<file path="src/rtl/line_scheduler.sv">
// Sequencer that shares the single line drawer between the full-screen clear sweep
// and the erase/draw segment animation. All outputs are registered.
module line_scheduler #(
  parameter int NUM_SEGS = 10,
  parameter int SCREEN_W = 640,
  parameter int SCREEN_H = 480
) (
  input  logic       clk,
  input  logic       reset_n,
  input  logic       clear_req,
  input  logic       run,
  input  logic       tick,
  output logic [3:0] seg_addr,
  input  logic [9:0] seg_x0,
  input  logic [9:0] seg_x1,
  input  logic [8:0] seg_y0,
  input  logic [8:0] seg_y1,
  output logic       draw_start,
  input  logic       draw_done,
  output logic [9:0] x0,
  output logic [9:0] x1,
  output logic [8:0] y0,
  output logic [8:0] y1,
  output logic       pixel_color,
  output logic       pixel_write,
  output logic       busy,
  output logic       tick_overrun
);

  typedef enum logic [2:0] {
    IDLE,
    CLR_ISSUE,
    CLR_WAIT,
    FETCH,
    ERASE_ISSUE,
    ERASE_WAIT,
    DRAW_ISSUE,
    DRAW_WAIT
  } state_t;

  localparam logic [9:0] LAST_COL = 10'(SCREEN_W - 1);
  localparam logic [8:0] LAST_ROW = 9'(SCREEN_H - 1);
  localparam logic [3:0] LAST_SEG = 4'(NUM_SEGS - 1);

  state_t     state, state_d;
  logic [9:0] col, col_d;
  logic [3:0] idx, idx_d;
  logic [9:0] prev_x0, prev_x1, prev_x0_d, prev_x1_d;
  logic [8:0] prev_y0, prev_y1, prev_y0_d, prev_y1_d;
  logic [9:0] new_x0, new_x1, new_x0_d, new_x1_d;
  logic [8:0] new_y0, new_y1, new_y0_d, new_y1_d;
  logic       has_prev, has_prev_d;
  logic       clr_pend, clr_pend_d;

  logic       draw_start_d, pixel_color_d, pixel_write_d, busy_d, tick_overrun_d;
  logic [9:0] x0_d, x1_d;
  logic [8:0] y0_d, y1_d;

  logic       tick_req;
  logic       in_clear;

  assign tick_req = tick && run;
  assign in_clear = (state == CLR_ISSUE) || (state == CLR_WAIT);
  assign seg_addr = idx;

  // Next-state logic plus the bookkeeping registers updated on line completion.
  always_comb begin
    state_d    = state;
    col_d      = col;
    idx_d      = idx;
    prev_x0_d  = prev_x0;
    prev_y0_d  = prev_y0;
    prev_x1_d  = prev_x1;
    prev_y1_d  = prev_y1;
    new_x0_d   = new_x0;
    new_y0_d   = new_y0;
    new_x1_d   = new_x1;
    new_y1_d   = new_y1;
    has_prev_d = has_prev;
    clr_pend_d = clr_pend;

    case (state)
      IDLE: begin
        if (clear_req || clr_pend) begin
          col_d      = 10'd0;
          clr_pend_d = 1'b0;
          state_d    = CLR_ISSUE;
        end else if (tick_req) begin
          state_d = FETCH;
        end
      end
      CLR_ISSUE: state_d = CLR_WAIT;
      CLR_WAIT: begin
        if (draw_done) begin
          if (col == LAST_COL) begin
            has_prev_d = 1'b0;
            idx_d      = 4'd0;
            state_d    = IDLE;
          end else begin
            col_d   = col + 10'd1;
            state_d = CLR_ISSUE;
          end
        end
      end
      FETCH: begin
        new_x0_d = seg_x0;
        new_y0_d = seg_y0;
        new_x1_d = seg_x1;
        new_y1_d = seg_y1;
        state_d  = has_prev ? ERASE_ISSUE : DRAW_ISSUE;
      end
      ERASE_ISSUE: state_d = ERASE_WAIT;
      ERASE_WAIT: begin
        if (draw_done) state_d = DRAW_ISSUE;
      end
      DRAW_ISSUE: state_d = DRAW_WAIT;
      DRAW_WAIT: begin
        if (draw_done) begin
          prev_x0_d  = new_x0;
          prev_y0_d  = new_y0;
          prev_x1_d  = new_x1;
          prev_y1_d  = new_y1;
          has_prev_d = 1'b1;
          idx_d      = (idx == LAST_SEG) ? 4'd0 : idx + 4'd1;
          state_d    = IDLE;
        end
      end
      default: state_d = IDLE;
    endcase

    // A clear arriving mid-animation waits for the in-flight line and starts from IDLE.
    if (clear_req && (state != IDLE) && !in_clear) clr_pend_d = 1'b1;
  end

  // Output values for the coming cycle, decoded from the next state so they register cleanly.
  always_comb begin
    draw_start_d   = (state_d == CLR_ISSUE) || (state_d == ERASE_ISSUE) ||
                     (state_d == DRAW_ISSUE);
    pixel_write_d  = (state_d != IDLE) && (state_d != FETCH);
    pixel_color_d  = (state_d == DRAW_ISSUE) || (state_d == DRAW_WAIT);
    busy_d         = (state_d != IDLE);
    tick_overrun_d = tick_req && ((state != IDLE) || clr_pend || clear_req);
    x0_d           = x0;
    y0_d           = y0;
    x1_d           = x1;
    y1_d           = y1;

    case (state_d)
      CLR_ISSUE: begin
        x0_d = col_d;
        y0_d = 9'd0;
        x1_d = col_d;
        y1_d = LAST_ROW;
      end
      ERASE_ISSUE: begin
        x0_d = prev_x0;
        y0_d = prev_y0;
        x1_d = prev_x1;
        y1_d = prev_y1;
      end
      DRAW_ISSUE: begin
        x0_d = new_x0_d;
        y0_d = new_y0_d;
        x1_d = new_x1_d;
        y1_d = new_y1_d;
      end
      default: ;
    endcase
  end

  always_ff @(posedge clk or negedge reset_n) begin
    if (!reset_n) begin
      state        <= IDLE;
      col          <= '0;
      idx          <= '0;
      prev_x0      <= '0;
      prev_y0      <= '0;
      prev_x1      <= '0;
      prev_y1      <= '0;
      new_x0       <= '0;
      new_y0       <= '0;
      new_x1       <= '0;
      new_y1       <= '0;
      has_prev     <= 1'b0;
      clr_pend     <= 1'b0;
      draw_start   <= 1'b0;
      pixel_color  <= 1'b0;
      pixel_write  <= 1'b0;
      busy         <= 1'b0;
      tick_overrun <= 1'b0;
      x0           <= '0;
      y0           <= '0;
      x1           <= '0;
      y1           <= '0;
    end else begin
      state        <= state_d;
      col          <= col_d;
      idx          <= idx_d;
      prev_x0      <= prev_x0_d;
      prev_y0      <= prev_y0_d;
      prev_x1      <= prev_x1_d;
      prev_y1      <= prev_y1_d;
      new_x0       <= new_x0_d;
      new_y0       <= new_y0_d;
      new_x1       <= new_x1_d;
      new_y1       <= new_y1_d;
      has_prev     <= has_prev_d;
      clr_pend     <= clr_pend_d;
      draw_start   <= draw_start_d;
      pixel_color  <= pixel_color_d;
      pixel_write  <= pixel_write_d;
      busy         <= busy_d;
      tick_overrun <= tick_overrun_d;
      x0           <= x0_d;
      y0           <= y0_d;
      x1           <= x1_d;
      y1           <= y1_d;
    end
  end

endmodule
</file>
<file path="config.mk">
export PLATFORM = ihp-sg13g2
export DESIGN_NAME = line_scheduler
export DESIGN_NICKNAME = d
export VERILOG_FILES = /design/src/rtl/line_scheduler.sv
export SDC_FILE = /design/constraint.sdc
export NUM_CORES = 1
export LEC_CHECK = 0
export ABC_CLOCK_PERIOD_IN_PS = 1710
export BUFFER_PORTS_ARGS = -buffer_cell sg13g2_buf_2
export CAP_MARGIN = 15
export CELL_PAD_IN_SITES_DETAIL_PLACEMENT = 0
export CELL_PAD_IN_SITES_GLOBAL_PLACEMENT = 1
export CORE_ASPECT_RATIO = 0.6
export CORE_UTILIZATION = 47
export DETAILED_ROUTE_END_ITERATION = 8
export PLACE_DENSITY = 0.87
export SYNTH_ARGS = -nofsm -noshare
export SYNTH_HDL_FRONTEND = slang
export SYNTH_SLANG_ARGS = --single-unit
</file>
<file path="constraint.sdc">
create_clock -name clk -period 1.71 [get_ports clk]
set_clock_uncertainty 0.05 [all_clocks]
set_input_delay 0.0855 -clock clk [delete_from_list [all_inputs] [get_ports clk]]
set_output_delay 0.0855 -clock clk [all_outputs]
set_load 0.05 [all_outputs]
</file>
# --- Word level (Yosys, flattened, before mapping) ---
# Index checks and enable logic that the tools add are counted.
word_totals:
  word_cells: 96
  ff_bits: 138
  output_inout_bits: 47
op_classes:
  reduce_logical: 23
  n_eq_ne: 17
  n_mux: 32
  addsub: 2
op_table:
  columns: ["cell", "n"]
  rows:
  - ["10-bit case mux with 3 select lines", 2]
  - ["9-bit case mux with 3 select lines", 2]
  - ["10-bit two-way mux", 5]
  - ["3-bit case mux with 8 select lines", 1]
  - ["3-bit equality test, second input constant", 7]
  - ["10-bit case mux with 2 select lines", 1]
  - ["9-bit two-way mux", 2]
  - ["4-bit two-way mux", 4]
  - ["3-bit two-way mux", 5]
  - ["10-bit by 1-bit adder with 10-bit output, second input constant", 1]
  - ["10-bit equality test, second input constant", 1]
  - ["3-bit nonzero test", 3]
  - ["4-bit case mux with 2 select lines", 1]
  - ["1-bit logical OR", 7]
  - ["1-bit two-way mux", 7]
  - ["3-bit by 1-bit equality test with 1-bit output, second input constant", 2]
  - ["3-bit by 2-bit equality test with 1-bit output, second input constant", 2]
  - ["2-bit nonzero test", 3]
  - ["1-bit logical AND", 5]
  - ["4-bit by 1-bit adder with 4-bit output, second input constant", 1]
  - ["4-bit equality test, second input constant", 1]
  - ["2-bit != test, second input constant", 2]
  - ["2-bit AND reduction", 2]
  - ["4-bit AND reduction", 1]
  - ["other kinds (6)", 6]

# --- Depth between registers and ports, before layout ---
depth:
  word_depth: 7
  depth_mapped: 13

# --- Worst setup path after synthesis ---
# OpenSTA, ideal clock, no wires.
synth_timing:
  kind: "reg2reg"
  start: "register col[0]"
  end: "register x1[9]"
  arrival_ps: 1243
  required_ps: 1538
  setup_slack_ps: 296
  path_stages_with_launch: 10
  period_less_slack_ps: 1414
  cell_sequence: "dfrbpq_1 buf_8 and4_2 and4_1 buf_8 nand4_1 mux2_2 a221oi_1 a21oi_1 a21oi_2"
synth_between:
  elab_chain_len: 6
synth_lines:
  columns: ["element", "line", "text"]
  rows:
  - ["from (decl)", "46", "logic [9:0] col, col_d;"]
  - ["from (signal assigned)", "197", "col <= col_d;"]
  - ["branches (longest 6 deep; another with 10-bit by 1-bit adder with 10-bit output)", null, null]
  - ["to (signal assigned)", "193", "x1 <= '0;"]
  - ["to (signal assigned)", "216", "x1 <= x1_d;"]
  - ["to (decl)", "21", "output logic [9:0] x1,"]
# Several ways; the timed one is not identified.
# A chain may end at the register's enable or synchronous reset.

# --- Worst setup path after layout ---
layout_timing:
  start: "register state[2]"
  end: "register x1[1]"
layout_between:
  elab_chain_len: 5
layout_lines:
  columns: ["element", "line", "text"]
  rows:
  - ["from (decl)", "45", "state_t state, state_d;"]
  - ["from (signal assigned)", "196", "state <= state_d;"]
  - ["3-bit two-way mux", "88", "end else if (tick_req) begin"]
  - ["3-bit two-way mux", "84", "if (clear_req || clr_pend) begin"]
  - ["3-bit case mux with 8 select lines (*)", "82", "case (state)"]
  - ["named net state_d[2]", "45", null]
  - ["3-bit equality test or 3-bit by 1-bit equality test with 1-bit output (tied branches)", "148", "case (state_d)"]
  - ["10-bit case mux with 3 select lines or 3-bit nonzero test (tied branches)", null, null]
# The timed path passes the listed nets; every way through them passes the cells marked *.

==> results.json <==
{
  "ys_seq_area_share_pct": 58.41,
  "crit_required_ns": 1.90,
  "syn_avg_cell_area_um2": 20.49,
  "firstDrtPassIters": 4,
  "ys_ff_latch": 138,
  "period_share_pct": 95.29,
  "num_antenna_cells": 0,
  "setup_violations": 0,
  "wl_metal2_um": 11870,
  "grt_use_total_pct": 8.536,
  "hold_path_class": "in2async",
  "grt_pass1_vias": 5305,
  "grt_first_pass_wirelength_um": 36600,
  "clock_sinks": 138,
  "clock_latency_ns": 0.37,
  "num_vias": 5010,
  "syn-num-nets": 609,
  "r2r_start": "state[2]",
  "die_w_um": 237.6,
  "initial_core_util_pct": 48.88,
  "drv_slew": 0,
  "p_total_mw": 15.93,
  "port_buffers": 90,
  "crit_arrival_ns": 1.82,
  "critical_path_peak_fanout": 8,
  "io_pins": 91,
  "syn_to_final_growth_pct": 27.95,
  "grt_max_degree": 17,
  "p_per_area_nw_per_um2": 1076,
  "core-area_um2": 23680,
  "highest_layer": "Metal4",
  "period_minus_slack_ns": 1.629,
  "route.metal4.wl_um": 510,
  "worstMarginPinSlew_ns": 0.2649,
  "place_congestion": 0.5029,
  "clockRootBuffer": "buf_8",
  "fin_nets": 835,
  "wl_um": 24050,
  "hold_viol_final": 0,
  "cts_tree": "done",
  "max-cap-violations": 0,
  "wl_metal3_um": 11660,
  "cts_buffer_depth": 3,
  "rsz0062_at_grt": "true",
  "overflow": 0,
  "relSlewSlack_pct": 89.44,
  "antenna_left": 0,
  "via_per_inst": 6.270,
  "p_leak_nw": 687.5,
  "worst_setup_path_end_kind": "flop",
  "ys_types": 38,
  "fp.dieH_um": 156.6,
  "outcome": "finished with violations",
  "holdWs_ns": 0.02980,
  "post-dp-hpwl_um": 18080,
  "post_drt_wl_per_cell_um": 30.10,
  "worst-setup-path-type": "reg2reg",
  "drc": 0,
  "yosysWarnings": 1,
  "antenna_found_initial": 0,
  "max_freq_ghz": 0.6137,
  "cts.clk_slew.worst_paths_ns": 0.03,
  "numCtsBuffers": 49,
  "nWellTaps": 0,
  "startpoint": "state[2]",
  "peakVddDrop_mv": 53.62,
  "rows": 31,
  "finish.utilization_pct": 62.54,
  "violations": "fanout limit",
  "drv_fanout": 1,
  "syn_area_um2": 11570,
  "h-tree-depth": 5,
  "fillers": 1111,
  "die-area_um2": 37200,
  "drive_above_1_share_pct": 22.65,
  "cp-start-kind": "flop",
  "tns_ns": 0,
  "syn_inst": 565,
  "drt-initial-drc-count": 320
}
## sequential cells by signal, summed over array words and instances, names as in the netlist, 3 cells and up
signal,flops
prev_y0,9
x0,10
prev_x0,10
new_y0,9
new_y1,9
col,10
prev_x1,10
prev_y1,9
y0,9
seg_addr,4
new_x1,10
new_x0,10
x1,10
y1,9
state,3
## Yosys cell counts, drive strengths merged
cell type  instances  area [um^2]
dfrbpq           138         6760
mux2              84         1526
a21oi             51        479.0
o21ai             47        426.4
nor2              44        323.0
buf               41        542.5
inv               31        177.8
nand2             30        228.6
a22oi             17        184.4
a221oi            14        203.2
nor3              10        97.98
nand2b             9        92.53
nand3              8        72.58
nor2b              8        79.83
or2                8        74.39
and2               6        54.43
a21o               4        50.80
and4               4        59.88
nor4               4        54.43
nand4              3        32.66
and3               2        25.40
or3                1        12.70
xnor2              1        14.52
## worst paths after layout
kind	endpoint	slack (ns)	cells after the start
max in group asynchronous	new_x1[1]	1.12	3
hold reg to reg	prev_x1[6]	0.23	2
setup reg to reg	x1[1]	0.08	11
hold / removal	new_y1[3]	0.03	2
min in group clk	pixel_write	0.05	4
setup / recovery	x1[1]	0.08	11
## placed cells by master (no fill, tap or decap), types with 5 or more instances in the layout
cell type and n:
nand3_1 8, buf_8 36, a21oi_1 48, o21ai_1 47, dfrbpq_1 137, mux2_1 83
nor2_1 42, a221oi_1 14, inv_1 38, or2_1 7, nand2_1 27, buf_16 16
nor3_1 8, buf_2 101, buf_1 67, dlygate4sd3_1 41, nand2b_1 7, nor2b_1 5
a22oi_1 17, and2_1 6
## metal layers
layer   vias to the layer above  track usage, %
Metal1                     2556               -
Metal2                     2353           19.64
Metal3                      101           14.88
Metal4                        0         0.07126
Metal5                        -               0
## repair_timing
| action | CTS | global route |
|---|---|---|
| hold buffers | 41 | 0 |
| gates resized for setup | 0 | 14 |
| endpoints found under the hold margin | 58 | 0 |
| setup buffers | 0 | 4 |
| endpoints found under the setup margin | 0 | 43 |
## cell families (layout without fill, tap and decap cells)
| family | after synthesis | after routing | share of synthesized area (%) |
|---|---|---|---|
| AO/OA/AOI/OAI | 133 | 133 | 11.61 |
| multiplexers | 84 | 84 | 13.18 |
| buffers and inverters | 72 | 306 | 6.224 |
| flip-flops | 138 | 138 | 58.41 |
| AND/OR/NAND/NOR | 137 | 137 | 10.44 |
| XOR/XNOR | 1 | 1 | 0.1254 |
## critical path: stages, from the launching register on
cell and delay, ns:
dfrbpq_1 0.25, buf_2 0.16, and4_2 0.22, or2_1 0.11, inv_2 0.04, a21oi_2 0.08, o21ai_1 0.10, buf_2 0.10
buf_8 0.08, nor4_2 0.13, a21oi_1 0.08, a21oi_1 0.09
## area by class of cell
type | instances | area, um^2 | area share (%)
inverters | 31 | 177.8 | 1.201
clock buffers | 49 | 1504 | 10.16
clock inverters | 10 | 54.43 | 0.3676
multi-input cells | 355 | 4110 | 27.75
repair buffers | 216 | 2201 | 14.86
flip-flops and latches | 138 | 6762 | 45.66
## stage by stage
stage | setup WS, ns | area [um^2] | std cells
after global placement | 0.07157 | 12480 | 695
final | 0.08058 | 14810 | 799
after detailed placement | 0.02499 | 12480 | 695
after floorplan | 0.2956 | 11570 | 565
after CTS | 0.003078 | 14700 | 795
after global routing | -0.04706 | 14810 | 799
## where the power goes
group / switching [mW] / total (mW) / internal, mW
clock: 1.17 / 3.96 / 2.79
sequential: 0.573 / 7.07 / 6.50
combinational: 2.89 / 4.90 / 2.02
total: 4.63 / 15.9 / 11.3
Power figures use the tool's default switching activity.
